[config.mk]
export PLATFORM = ihp-sg13g2
export DESIGN_NAME = wb_pwm_bank
export DESIGN_NICKNAME = d
export VERILOG_FILES = /design/src/rtl/pwm_bank_pkg.sv /design/src/rtl/pwm_channel.sv /design/src/rtl/wb_pwm_bank.sv
export SDC_FILE = /design/constraint.sdc
export NUM_CORES = 1
export LEC_CHECK = 0
export BUFFER_PORTS_ARGS = -buffer_cell sg13g2_buf_2
export CAP_MARGIN = 30
export CORE_MARGIN = 22
export CORE_UTILIZATION = 35
export CTS_CLUSTER_SIZE = 7
export DETAILED_ROUTE_END_ITERATION = 7
export GPL_ROUTABILITY_DRIVEN = 0
export PLACE_DENSITY_LB_ADDON = 0.08
export SYNTH_ARGS = -nofsm -noshare
export SYNTH_HDL_FRONTEND = slang
export SYNTH_SLANG_ARGS = --single-unit
[constraint.sdc]
create_clock -name wb_clk_i -period 18.6 [get_ports wb_clk_i]
set_input_delay 2.79 -clock wb_clk_i [delete_from_list [all_inputs] [get_ports wb_clk_i]]
set_output_delay 2.79 -clock wb_clk_i [all_outputs]
set_load 0.005 [all_outputs]
[src/rtl/pwm_bank_pkg.sv]
// Shared constants for the Wishbone PWM bank: register offsets, bit
// positions, legal parameter limits and a byte-lane merge helper.
package pwm_bank_pkg;

  localparam int NCH_MIN = 1;
  localparam int NCH_MAX = 16;
  localparam int CW_MIN  = 8;
  localparam int CW_MAX  = 16;

  localparam logic [7:0] OFS_CTRL   = 8'h00;
  localparam logic [7:0] OFS_PERIOD = 8'h04;
  localparam logic [7:0] OFS_STATUS = 8'h08;
  localparam logic [7:0] OFS_DUTY0  = 8'h10;

  localparam int CTRL_EN     = 0;
  localparam int CTRL_IRQ_EN = 1;
  localparam int CTRL_OE     = 2;
  localparam int STATUS_WRAP = 0;

  // Replace only the byte lanes selected by sel; other lanes keep old_v.
  function automatic logic [31:0] merge_bytes(input logic [31:0] old_v,
                                              input logic [31:0] new_v,
                                              input logic [3:0]  sel);
    logic [31:0] r;
    r = old_v;
    for (int b = 0; b < 4; b++) begin
      if (sel[b]) r[8*b +: 8] = new_v[8*b +: 8];
    end
    return r;
  endfunction

endpackage

[src/rtl/pwm_channel.sv]
// One PWM channel: duty shadow register plus registered compare output.
module pwm_channel
  import pwm_bank_pkg::*;
#(
  parameter int CW = 16
) (
  input  logic          clk_i,
  input  logic          rst_i,
  input  logic          load_i,
  input  logic          en_i,
  input  logic [CW-1:0] duty_i,
  input  logic [CW-1:0] cnt_i,
  output logic          pwm_o
);

  logic [CW-1:0] duty_sh_q, duty_sh_d;
  logic          pwm_q, pwm_d;

  // Shadow follows the programmed duty only at load points; compare against it.
  always_comb begin
    duty_sh_d = load_i ? duty_i : duty_sh_q;
    pwm_d     = en_i && (cnt_i < duty_sh_q);
  end

  // Channel state registers.
  always_ff @(posedge clk_i or posedge rst_i) begin
    if (rst_i) begin
      duty_sh_q <= '0;
      pwm_q     <= 1'b0;
    end else begin
      duty_sh_q <= duty_sh_d;
      pwm_q     <= pwm_d;
    end
  end

  assign pwm_o = pwm_q;

endmodule

[src/rtl/wb_pwm_bank.sv]
// Wishbone-attached bank of NCH PWM channels sharing one period counter.
module wb_pwm_bank
  import pwm_bank_pkg::*;
#(
  parameter int          NCH      = 8,
  parameter int          CW       = 16,
  parameter logic [31:0] BASE_ADR = 32'h3000_0000
) (
  input  logic           wb_clk_i,
  input  logic           wb_rst_i,
  input  logic           wbs_stb_i,
  input  logic           wbs_cyc_i,
  input  logic           wbs_we_i,
  input  logic [3:0]     wbs_sel_i,
  input  logic [31:0]    wbs_adr_i,
  input  logic [31:0]    wbs_dat_i,
  output logic           wbs_ack_o,
  output logic [31:0]    wbs_dat_o,
  output logic [NCH-1:0] pwm_o,
  output logic [NCH-1:0] pwm_oeb_o,
  output logic           irq_o
);

  localparam logic [5:0] W_CTRL   = OFS_CTRL[7:2];
  localparam logic [5:0] W_PERIOD = OFS_PERIOD[7:2];
  localparam logic [5:0] W_STATUS = OFS_STATUS[7:2];
  localparam logic [5:0] W_DUTY0  = OFS_DUTY0[7:2];

  logic [2:0]    ctrl_q, ctrl_d;
  logic [CW-1:0] period_q, period_d;
  logic [CW-1:0] period_sh_q, period_sh_d;
  logic [CW-1:0] cnt_q, cnt_d;
  logic [CW-1:0] duty_q [NCH];
  logic [CW-1:0] duty_d [NCH];
  logic          wrap_pend_q, wrap_pend_d;
  logic          ack_q, ack_d;
  logic [31:0]   dat_q, dat_d;

  logic          addressed, xfer, wr, clr, en, wrap, load_sh;
  logic [5:0]    word;
  logic [31:0]   rd_data;
  logic          unused_adr_lsb;

  // A transfer is taken once; the ack cycle masks it so a held strobe is not re-executed.
  assign addressed      = wbs_stb_i & wbs_cyc_i & (wbs_adr_i[31:8] == BASE_ADR[31:8]);
  assign xfer           = addressed & ~ack_q;
  assign wr             = xfer & wbs_we_i;
  assign word           = wbs_adr_i[7:2];
  assign unused_adr_lsb = ^wbs_adr_i[1:0];
  assign en             = ctrl_q[CTRL_EN];
  assign wrap           = en && (cnt_q == period_sh_q);
  assign load_sh        = ~en | wrap;

  // Read mux; unmapped words and duty slots beyond NCH read as zero.
  always_comb begin
    rd_data = '0;
    case (word)
      W_CTRL:   rd_data = 32'(ctrl_q);
      W_PERIOD: rd_data = 32'(period_q);
      W_STATUS: rd_data = 32'(wrap_pend_q);
      default:  rd_data = '0;
    endcase
    for (int i = 0; i < NCH; i++) begin
      if (word == W_DUTY0 + 6'(i)) rd_data = 32'(duty_q[i]);
    end
  end

  // Register writes with byte-lane merge; truncation drops bits above each field.
  always_comb begin
    ctrl_d   = ctrl_q;
    period_d = period_q;
    duty_d   = duty_q;
    if (wr && word == W_CTRL)
      ctrl_d = 3'(merge_bytes(32'(ctrl_q), wbs_dat_i, wbs_sel_i));
    if (wr && word == W_PERIOD)
      period_d = CW'(merge_bytes(32'(period_q), wbs_dat_i, wbs_sel_i));
    for (int i = 0; i < NCH; i++) begin
      if (wr && word == W_DUTY0 + 6'(i))
        duty_d[i] = CW'(merge_bytes(32'(duty_q[i]), wbs_dat_i, wbs_sel_i));
    end
  end

  // Counter, period shadow, wrap flag (a wrap beats a same-cycle clear) and bus response.
  always_comb begin
    clr         = wr && (word == W_STATUS) && wbs_sel_i[0] && wbs_dat_i[STATUS_WRAP];
    wrap_pend_d = wrap | (wrap_pend_q & ~clr);
    cnt_d       = (!en || wrap) ? '0 : cnt_q + CW'(1);
    period_sh_d = load_sh ? period_q : period_sh_q;
    ack_d       = xfer;
    dat_d       = (xfer & ~wbs_we_i) ? rd_data : '0;
  end

  // State registers, all cleared asynchronously.
  always_ff @(posedge wb_clk_i or posedge wb_rst_i) begin
    if (wb_rst_i) begin
      ctrl_q      <= '0;
      period_q    <= '0;
      period_sh_q <= '0;
      cnt_q       <= '0;
      duty_q      <= '{default: '0};
      wrap_pend_q <= 1'b0;
      ack_q       <= 1'b0;
      dat_q       <= '0;
    end else begin
      ctrl_q      <= ctrl_d;
      period_q    <= period_d;
      period_sh_q <= period_sh_d;
      cnt_q       <= cnt_d;
      duty_q      <= duty_d;
      wrap_pend_q <= wrap_pend_d;
      ack_q       <= ack_d;
      dat_q       <= dat_d;
    end
  end

  for (genvar g = 0; g < NCH; g++) begin : g_ch
    pwm_channel #(.CW(CW)) u_ch (
      .clk_i  (wb_clk_i),
      .rst_i  (wb_rst_i),
      .load_i (load_sh),
      .en_i   (en),
      .duty_i (duty_q[g]),
      .cnt_i  (cnt_q),
      .pwm_o  (pwm_o[g])
    );
  end

  assign wbs_ack_o = ack_q;
  assign wbs_dat_o = dat_q;
  assign pwm_oeb_o = {NCH{~ctrl_q[CTRL_OE]}};
  assign irq_o     = wrap_pend_q & ctrl_q[CTRL_IRQ_EN];

endmodule

== Word level (Yosys, flattened, before mapping) ==
Cells that the tools add are included.
Word-level totals
  register bits after elaboration: 349
  bits in latches: 0
  RAM bits: 0
  bits in read-only memories: 0
  bits of input ports: 73
  output and inout port bits: 50
  word-level logic and storage cells: 130
  memories kept: 0
Operators by class
  $add $sub $neg: 1
  multipliers: 0
  div/mod/pow operators: 0
  magnitude comparators: 8
  equality and inequality tests: 12
  shift operators: 0
  multiplexer cells: 11
  bitwise logic cells: 14
  reduce and logical (&&, ||, !) cells: 44
Operator list (number)
  2-to-1 mux 32 bit: 9
  less-than comparator 16 bit: 8
  one-hot mux 16 bit (3 select lines): 1
  AND reduction 2 bit: 19
  equality test 24 x 22 -> 1 bit (second input constant): 1
  equality test 6 x 3 -> 1 bit (second input constant): 4
  equality test 6 x 4 -> 1 bit (second input constant): 4
  logical AND 1 bit: 22
  adder 16 x 1 -> 16 bit (second input constant): 1
  equality test 16 bit: 1
  2-to-1 mux 16 bit: 1
  bitwise AND 1 bit: 7
  equality test 6 x 1 -> 1 bit (second input constant): 1
  equality test 6 x 2 -> 1 bit (second input constant): 1
  zero test 6 bit: 1
  inverter 1 bit: 5
  bitwise OR 1 bit: 2
  zero test 1 bit: 1
  logical OR 1 bit: 1

== Logic depth before layout (Yosys ltp) ==
Gate-level depths: netlist (run 1).
  depth in word-level cells: 11
  mapped depth: 10
  gate-level depth less buffers: 6

== Cells and area by module ==
A second synthesis (run 1) with hierarchy kept.
Unflattened totals
  cells, all modules: 1428
  area, all modules: 29863.4 um^2
Modules (own cells, without submodules)
  wb_pwm_bank: times used 1, cells each 692, area an instance 16437.5 um^2, seq. area each 9650.8 um^2
  pwm_channel: times used 8, cells each 92, area an instance 1678.2 um^2, seq. area each 832.8 um^2

== Worst setup path after synthesis (run 1) ==
No wires, ideal clock.
  path type: input -> register
  from: input wbs_adr_i[23]
  to: register duty_q[0] (netlist name)
  setup time: 0.122 ns
  arrival time: 3.814 ns
  data required time: 18.478 ns
  setup slack: 14.664 ns
  cell stages on the path: 8
  buffers on the path: 2
  cell sequence: nor4_2 > nand4_1 > nor4_2 > nand3_1 > buf_4 > nor2_2 > buf_8 > mux2_1
Between the ends
  cells in the longest elaborated chain, start to end: 6
RTL lines
  start: declaration: line wb_pwm_bank.sv:15  | input logic [31:0] wbs_adr_i,
  equality test 24 x 22 -> 1 bit: line wb_pwm_bank.sv:45  | assign addressed = wbs_stb_i & wbs_cyc_i & (wbs_adr_i[31:8] == BASE_ADR[31:8]);
  bitwise AND 1 bit: line wb_pwm_bank.sv:45
  bitwise AND 1 bit: line wb_pwm_bank.sv:46  | assign xfer = addressed & ~ack_q;
  via ack_d: line wb_pwm_bank.sv:36  | logic ack_q, ack_d;
  bitwise AND 1 bit: line wb_pwm_bank.sv:47  | assign wr = xfer & wbs_we_i;
  logical AND 1 bit: line wb_pwm_bank.sv:78  | if (wr && word == W_DUTY0 + 6'(i))
  AND reduction 2 bit (no source line)
  end signal: assignment: line wb_pwm_bank.sv:109  | duty_q <= duty_d;
  end: declaration: line wb_pwm_bank.sv:33  | logic [CW-1:0] duty_q [NCH];
The timed path passes the listed nets, and every way through them passes these cells.
A chain may end at the register's enable or synchronous reset.

==> results.toml, run 1 <==
[outcome]
outcome = "completed"

[detailed_routing]
wire_per_inst_um = 44.74
via_per_inst = 6.855
drt_wl_total_um = 71090
drt_iter0_drc = 561
drc = 0
drt-pass1-iter-count = 4
vias = 10890
drtAntennaViolNets = 0

[worst_setup_path]
startpoint = "wb_rst_i"
crit_chain = "buf_2 > inv_1 > buf_1 > buf_1 > buf_1 > buf_1 > buf_1 > buf_1 > buf_1"
r2r_cells = 10
slowest_stage = "buf_1"
path_delay_family = "buffers and inverters"
reg2reg_from = "cnt_q[9]$_DFF_PP0_"
endpoint_kind = "async pin"
cp_max_fo = 8
crit_cells = 9
cpPeakStageDelay_ns = 0.26
cp-start-kind = "input pin"
crit_buf_inv = 9
crit_arrival_ns = 4.72
cp_common_cell = "buf_1"
required_ns = 18.69
worstSetupPathType = "input pin to async pin"

[floorplanning]
ioPinCount = 123
tapCellCount = 0
die_w_um = 333.5
die_y_um = 333.5
start_util_pct = 35.34
core_area_um2 = 83010
std_cell_rows = 76
dieArea_um2 = 111200

[synthesis]
synth_compound_area_share_pct = 8.539
netlist_instances = 1413
synth_comb_area_leader = "multiplexers"
yosysUniqueCellTypes = 33
muxShareOfSynthArea_pct = 16.64
yosys_register_bits = 333
synth_warnings = 1
syn_area_um2 = 29330
yosys.area.top_type = "dfrbpq_1"
synth_area_leaders = "dfrbpq_1 56%, mux2_1 17%, a22oi_1 3.0%, o21ai_1 2.5%, buf_1 2.0%"
synth.avg_cell_area_um2 = 20.76
ys_seq_area_share_pct = 55.62
synth_top_area_share_pct = 55.62
synthXorXnorAreaFrac_pct = 2.177
synth-main-ff-cell = "dfrbpq_1"
synthSimpleGateAreaFrac_pct = 11.22

[hold_path]
hold_path.class = "register to register"
hold_depth = 2
hold_start = "duty_q[109]$_DFFE_PP0P_"

[cells_and_area]
nNetsFinal = 1663
seqCellArea_um2 = 16310
fillCellCount = 4959
antenna_cells = 0
multi_input_area_um2 = 11320
drive_above_1_share_pct = 10.76
area_growth_pct = 10.82
fin_cells = 1589
utilization_pct = 39.16

[power]
power_mw = 1.670
p_per_area_nw_per_um2 = 51.37
irDropWorstVdd_mv = 0.7734
p_leak_nw = 3363

[sta]
fin_tns_setup_ns = 0
drv_fanout = 0
setup_viol = 0
fin_crit_sh_pct = 24.87
clock.fmax_ghz = 0.2162
relSlewSlack_pct = 69.80
tightest_slew_ns = 0.7572
timing.final.crit_period_ns = 4.626
rsz0062_at_grt = "false"
hold_viol = 0
fin_skew_ns = 0.006426
slew_violations = 0

[clock_network]
cts_resized = 0
clkSlewWorstSetupHoldPaths_ns = 0.02
cts_tree = "built"
postCtsSetupRepairBufs = 0
cts_sinks = 333
holdBufCountCts = 0
ctsRootBufferMaster = "buf_16"
cts-buffers-inserted = 57
cts_htree_levels = 3
clk_latency_ns = 0.28
clk_path_buf_depth = 3

[global_route]
grt_max_degree = 9
grt_usage_pct = 8.300
gr-total-overflow = 0
grt_pass1_vias = 11940
grt_pass1_wl_um = 100600
antenna_found_initial = 0

[run]
drv_cap = 0

[placement]
dpl.hpwl_um = 54100
portBuffers = 86
dp.cells = 1531
## worst reg2reg max path, stage by stage, from the launching register on
cell and delay (ns):
dfrbpq_1 0.29, xor2_1 0.13, nor4_1 0.28, nand4_1 0.24
nand2_1 0.17, buf_1 0.24, buf_1 0.21, buf_1 0.19
buf_1 0.27, buf_1 0.27, mux2_1 0.21
## kinds of logic (layout without fill, tap and decap cells)
logic type | count (synthesis) | after routing
buffers and inverters | 183 | 344
AO/OA/AOI/OAI | 238 | 238
multiplexers | 269 | 269
AND/OR/NAND/NOR | 345 | 345
flip-flops | 333 | 333
other | 1 | 16
XOR/XNOR | 44 | 44
## report_power, final
group          switching (mW)  total, mW  internal (mW)
Combinational          0.0171     0.0233        0.00601
Clock                   0.225      0.677          0.449
Sequential      0.00000000129      0.970          0.969
## Yosys cell counts (5+ instances only)
master	instances
inv_1	44
xor2_1	22
o21ai_1	81
nor2b_2	16
and4_1	25
and2_1	7
buf_2	22
mux2_1	269
or2_1	6
buf_8	17
nand3b_1	7
buf_4	18
dfrbpq_1	333
a21oi_1	38
nand2_1	69
nand3_1	10
nor2b_1	53
nor2_1	50
a22oi_1	80
nand4_1	12
nand2b_1	55
nor4_1	12
buf_1	82
nor2_2	5
nor4_2	6
xnor2_1	22
nor3_1	5
and3_1	5
a221oi_1	34
a21o_1	5
## per-layer routing
layer | track usage [%] | vias to the layer above | routed length, um
Metal1 | - | 5592 | -
Metal2 | 18.14 | 5152 | 33750
Metal3 | 15.10 | 146 | 35860
Metal4 | 0.2179 | 2 | 1473
Metal5 | 0 | - | 3
## per-stage QoR
| step | cell area, um2 | setup WS [ns] | hold slack [ns] |
|---|---|---|---|
| 5_1_grt | 32510 | 13.79 | 0.3226 |
| 2_1_floorplan | 29440 | 9.992 | 0.2722 |
| 4_1_cts | 32510 | 13.93 | 0.2998 |
| 3_5_place_dp | 29900 | 13.61 | 0.2935 |
| 3_3_place_gp | 29900 | 13.58 | 0.2876 |
| 6_report | 32510 | 13.97 | 0.2968 |
## final cells by class
class | count | share of cell area [%]
flip-flops and latches | 333 | 50.18
repair buffers | 242 | 5.883
multi-input cells | 896 | 34.81
inverters | 44 | 0.7368
tie cells | 16 | 0.3572
clock buffers | 58 | 8.026
## registers in the layout (all words and copies together), names as in the netlist
register / flops
duty_q: 128
g_ch.u_ch.duty_sh_q: 128
cnt_q: 16
period_q: 16
period_sh_q: 16
wbs_dat_o: 16
g_ch.u_ch.pwm_o: 8
ctrl_q: 3
wbs_ack_o: 1
wrap_pend_q: 1
## layout by cell type (no fill, tap or decap), drive strengths merged, types with 18 or more instances in the layout
cell type  Yosys  layout
a21oi         38      38
nor2b         69      69
xor2          22      22
xnor2         22      22
nor4          18      18
nor2          55      55
mux2         269     269
a22oi         80      80
nand2         69      69
buf          139     300
o21ai         81      81
nand2b        55      55
a221oi        34      34
dfrbpq       333     333
inv           44      44
and4          25      25
## worst paths after layout
check / slack, ns / endpoint
max in group wb_clk_i: 14.14 / duty_q[1]$_DFFE_PP0P_
min: 0.30 / g_ch[1].u_ch.duty_sh_q[13]$_DFFE_PP0P_
min in group asynchronous: 2.82 / duty_q[31]$_DFFE_PP0P_
max: 13.97 / duty_q[100]$_DFFE_PP0P_
max reg2reg: 15.98 / g_ch[0].u_ch.duty_sh_q[11]$_DFFE_PP0P_
min reg2reg: 0.30 / g_ch[1].u_ch.duty_sh_q[13]$_DFFE_PP0P_
(Power assumes the default switching activity.)
==> run 2, diff against run 1 <==
==> constraint.sdc (replaced) <==
create_clock -name wb_clk_i -period 3.7 [get_ports wb_clk_i]
set_input_delay 0.555 -clock wb_clk_i [delete_from_list [all_inputs] [get_ports wb_clk_i]]
set_output_delay 0.555 -clock wb_clk_i [all_outputs]
set_load 0.005 [all_outputs]
==> results.toml, run 2 (synthesis results as in run 1) <==
[sta]
clock.fmax_ghz = 0.4233
slew_violations = 0
fin_tns_setup_ns = 0
setup_viol = 0
hold_viol = 0
timing.final.crit_period_ns = 2.363
relSlewSlack_pct = 75.86
fin_crit_sh_pct = 63.85
fin_skew_ns = 0.007536
hold_slack_ns = 0.2981
drv_fanout = 0
tightest_slew_ns = 0.6053
setup_slack_ns = 1.337
rsz0062_at_grt = "false"

[worst_setup_path]
crit_chain = "xor2_1 > nor4_1 > nand4_1 > nand2_1 > buf_1 > buf_1 > buf_1 > buf_1 > mux2_1"
cp-start-kind = "register"
r2r_cells = 9
crit_arrival_ns = 2.52
cpPeakStageDelay_ns = 0.34
regToRegSetupSlack_ns = 1.34
reg2reg_from = "cnt_q[8]$_DFF_PP0_"
worstSetupPathType = "register to register"
slowest_stage = "nor4_1"
endpoint_kind = "register"
cp_max_fo = 8
required_ns = 3.86
r2r-end = "g_ch[7].u_ch.duty_sh_q[11]$_DFFE_PP0P_"
cp_common_cell = "buf_1"

[floorplanning]
die_y_um = 333.5
core_area_um2 = 83010
ioPinCount = 123
dieArea_um2 = 111200
die_w_um = 333.5
tapCellCount = 0
start_util_pct = 35.34
std_cell_rows = 76

[clock_network]
postCtsSetupRepairBufs = 0
cts_htree_levels = 3
holdBufCountCts = 0
cts_sinks = 333
clk_latency_ns = 0.28
clk_path_buf_depth = 3
cts-buffers-inserted = 57
clkSlewWorstSetupHoldPaths_ns = 0.02
cts_resized = 0
ctsRootBufferMaster = "buf_16"
cts_tree = "built"

[power]
p_leak_nw = 3362
combPwrFrac_pct = 1.4
power.net_switching_mw = 1.214
intPower_mw = 7.161
power_mw = 8.379
p_per_area_nw_per_um2 = 257.8
irDropWorstVdd_mv = 5.331
swShare_pct = 14.49
share_seq_of_total_power_pct = 58.2
clkPwrFrac_pct = 40.4

[cells_and_area]
layout_commonest_cell = "dfrbpq_1"
fillCellCount = 4973
multi_input_area_um2 = 11320
nNetsFinal = 1661
drive_above_1_share_pct = 10.96
seqCellArea_um2 = 16310
antenna_cells = 0
area_growth_pct = 10.79
final_cell_mix = "333 x dfrbpq_1, 269 x mux2_1, 152 x buf_1"
final_area_um2 = 32500
largest_registers = "duty_q (128), g_ch.u_ch.duty_sh_q (128)"

[detailed_routing]
drt-pass1-iter-count = 4
metal2Wirelength_um = 33660
metal4_length_um = 1420
drt_iter0_drc = 440
highest_layer = "Metal4"
routed-wl-metal3_um = 35420
drt_wl_total_um = 70500
drtAntennaViolNets = 0
wire_per_inst_um = 44.42
vias = 10910
via_per_inst = 6.875
drc = 0

[run]
drv_cap = 0

[global_route]
grt_max_degree = 9
antenna_found_initial = 0
grt_pass1_wl_um = 100700
gr-total-overflow = 0
grt_usage_pct = 8.275
grt_pass1_vias = 11920

[hold_path]
hold_path.class = "register to register"
min_to = "g_ch[7].u_ch.duty_sh_q[3]$_DFFE_PP0P_"
hold_depth = 2
hold_start = "duty_q[3]$_DFFE_PP0P_"

[placement]
dpl.hpwl_um = 53850
portBuffers = 86
dpl_cell_area_um2 = 29890
dp_slack_ns = 1.226

[outcome]
outcome = "completed"
-- run 2: cell count changes in the layout (fill, tap and decap cells not counted), sizes merged --
cell	change
buf	-2
-- run 2: how the worst max path moves through the flow --
stage	startpoint	end	slack [ns]	cells after the start
after floorplan	wb_rst_i	cnt_q[0]$_DFF_PP0_	0.11	1
after global routing	cnt_q[8]$_DFF_PP0_	g_ch[7].u_ch.duty_sh_q[10]$_DFFE_PP0P_	1.11	9
final	cnt_q[8]$_DFF_PP0_	g_ch[7].u_ch.duty_sh_q[11]$_DFFE_PP0P_	1.34	9
after CTS	cnt_q[8]$_DFF_PP0_	g_ch[7].u_ch.duty_sh_q[10]$_DFFE_PP0P_	1.28	9
after global placement	wbs_adr_i[23]	duty_q[102]$_DFFE_PP0P_	1.20	8
after detailed placement	wbs_adr_i[15]	duty_q[102]$_DFFE_PP0P_	1.23	8
-- run 2: final cells by class --
class / instances / area share, %
Sequential cell: 333 / 50.20
Inverter: 44 / 0.7426
Clock buffer: 58 / 8.029
Tie cell: 16 / 0.3573
Multi-Input combinational cell: 896 / 34.82
Timing Repair Buffer: 240 / 5.851
-- run 2: metrics by stage --
step	util, %	std cells
after floorplan	-	1428
after CTS	39.15	1587
after global placement	36.00	1529
after detailed placement	36.00	1529
after global routing	39.15	1587
final	39.15	1587
-- run 2: metal layers --
layer | vias up | global-route usage (%)
Metal2 | 5146 | 18.33
Metal3 | 171 | 14.90
Metal1 | 5594 | -
Metal4 | 0 | 0.1606
Metal5 | - | 0
-- run 2: power groups by stage --
stage	clock (mW)	combinational [mW]	sequential, mW
after floorplan	0	0.0591	4.95
after global placement	0	0.118	4.91
after detailed placement	0	0.118	4.91
after CTS	3.41	0.118	4.87
after global routing	3.55	0.129	4.87
final	3.39	0.117	4.87
-- run 2: worst max-delay path: cells and delay by family (launching register included) --
family,cells,cell delay [ns]
AND/OR/NAND/NOR,3,0.88
buffers and inverters,4,0.78
flip-flops,1,0.28
multiplexers,1,0.19
XOR/XNOR,1,0.11
==> run 3, diff against run 2 <==
==> constraint.sdc (replaced) <==
create_clock -name wb_clk_i -period 2.3 [get_ports wb_clk_i]
set_input_delay 0.345 -clock wb_clk_i [delete_from_list [all_inputs] [get_ports wb_clk_i]]
set_output_delay 0.345 -clock wb_clk_i [all_outputs]
set_load 0.005 [all_outputs]
==> results.toml, run 3 (synthesis results as in run 1) <==
[placement]
dpl_cell_area_um2 = 30600
dpl.hpwl_um = 55130
dp.cells = 1576
portBuffers = 86
dp_slack_ns = 0.2478

[worst_setup_path]
path_delay_family = "simple AND/OR/NAND/NOR gates"
slowest_stage = "nand2_1"
crit_buf_inv = 2
endpoint_kind = "register"
r2r-end = "g_ch[4].u_ch.duty_sh_q[4]$_DFFE_PP0P_"
crit_chain = "xor2_1 > nor4_1 > nand4_1 > nand2_1 > buf_8 > buf_2 > mux2_1"
cp-start-kind = "register"
worstSetupPathType = "register to register"
crit_arrival_ns = 2.06
required_ns = 2.46
reg2reg_from = "cnt_q[5]$_DFF_PP0_"
cpPeakStageDelay_ns = 0.31
cp_max_fo = 8
r2r_cells = 7
regToRegSetupSlack_ns = 0.40

[detailed_routing]
metal2Wirelength_um = 34760
wire_per_inst_um = 43.71
drt_wl_total_um = 71430
drt_iter0_drc = 520
metal4_length_um = 1116
drc = 0
via_per_inst = 6.916
drtAntennaViolNets = 0
routed-wl-metal3_um = 35550
highest_layer = "Metal4"
drt-pass1-iter-count = 4
vias = 11300

[global_route]
grt_pass1_vias = 12150
grt_usage_pct = 8.377
grt_pass1_wl_um = 102300
grt_max_degree = 9
gr-total-overflow = 0
antenna_found_initial = 0

[power]
power_mw = 13.50
combPwrFrac_pct = 1.5
p_per_area_nw_per_um2 = 406.4
irDropWorstVdd_mv = 28.89
p_leak_nw = 3318
power.net_switching_mw = 1.966
intPower_mw = 11.53
clkPwrFrac_pct = 40.4
share_seq_of_total_power_pct = 58.1
swShare_pct = 14.57

[cells_and_area]
largest_registers = "duty_q (128), g_ch.u_ch.duty_sh_q (128)"
fin_cells = 1634
final_cell_mix = "333 x dfrbpq_1, 269 x mux2_1, 148 x buf_1"
nNetsFinal = 1708
fillCellCount = 4984
layout_commonest_cell = "dfrbpq_1"
area_growth_pct = 13.22
utilization_pct = 40.01
drive_above_1_share_pct = 13.77
multi_input_area_um2 = 11320
antenna_cells = 0
final_area_um2 = 33210
seqCellArea_um2 = 16310

[clock_network]
clk_latency_ns = 0.28
cts_resized = 0
clk_path_buf_depth = 3
cts_tree = "built"
clkSlewWorstSetupHoldPaths_ns = 0.03
ctsRootBufferMaster = "buf_16"
cts_sinks = 333
holdBufCountCts = 0
cts-buffers-inserted = 57
postCtsSetupRepairBufs = 0
cts_htree_levels = 3

[hold_path]
hold_start = "wbs_adr_i[12]"
hold_path.class = "input pin to register"
min_to = "wbs_ack_o$_DFF_PP0_"
hold_depth = 2

[sta]
timing.final.crit_period_ns = 1.901
hold_viol = 0
drv_fanout = 0
hold_slack_ns = 0.2120
slew_violations = 0
fin_tns_setup_ns = 0
setup_viol = 0
fin_crit_sh_pct = 82.67
clock.fmax_ghz = 0.5259
tightest_slew_ns = 0.5270
relSlewSlack_pct = 78.98
rsz0062_at_grt = "false"
setup_slack_ns = 0.3986
fin_skew_ns = 0.007873

[outcome]
outcome = "completed"

[floorplanning]
die_y_um = 333.5
tapCellCount = 0
start_util_pct = 35.34
core_area_um2 = 83010
die_w_um = 333.5
ioPinCount = 123
std_cell_rows = 76
dieArea_um2 = 111200

[run]
drv_cap = 0
[run 3: cell count changes in the layout (fill, tap and decap cells not counted), sizes merged]
cell / previous run / this run
buf: 298 / 345
[run 3: final cells by class]
cell class | instances | area share (%)
tie cells | 16 | 0.3497
flip-flops and latches | 333 | 49.12
multi-input cells | 896 | 34.07
repair buffers | 287 | 7.862
inverters | 44 | 0.7375
clock buffers | 58 | 7.856
[run 3: how the worst max path moves through the flow]
stage | depth (start not counted) | to | from | slack (ns)
6_report | 7 | g_ch[4].u_ch.duty_sh_q[4]$_DFFE_PP0P_ | cnt_q[5]$_DFF_PP0_ | 0.40
5_1_grt | 7 | g_ch[1].u_ch.duty_sh_q[15]$_DFFE_PP0P_ | cnt_q[5]$_DFF_PP0_ | 0.18
4_1_cts | 7 | g_ch[4].u_ch.duty_sh_q[4]$_DFFE_PP0P_ | cnt_q[5]$_DFF_PP0_ | 0.28
3_5_place_dp | 9 | duty_q[20]$_DFFE_PP0P_ | wbs_adr_i[24] | 0.25
3_3_place_gp | 9 | duty_q[69]$_DFFE_PP0P_ | wbs_adr_i[23] | 0.25
2_1_floorplan | 1 | cnt_q[0]$_DFF_PP0_ | wb_rst_i | 0.30
[run 3: power by group through the flow]
stage	registers (mW)	logic, mW	clock network [mW]
detailed placement	7.90	0.198	0
global placement	7.90	0.196	0
floorplan	7.92	0.0951	0
CTS	7.84	0.198	5.50
finish	7.84	0.197	5.46
global route	7.84	0.219	5.72
[run 3: per-layer routing]
metal / GRT usage (%) / up-vias
Metal5: 0 / -
Metal4: 0.02676 / 0
Metal3: 14.91 / 176
Metal2: 18.91 / 5433
Metal1: - / 5692
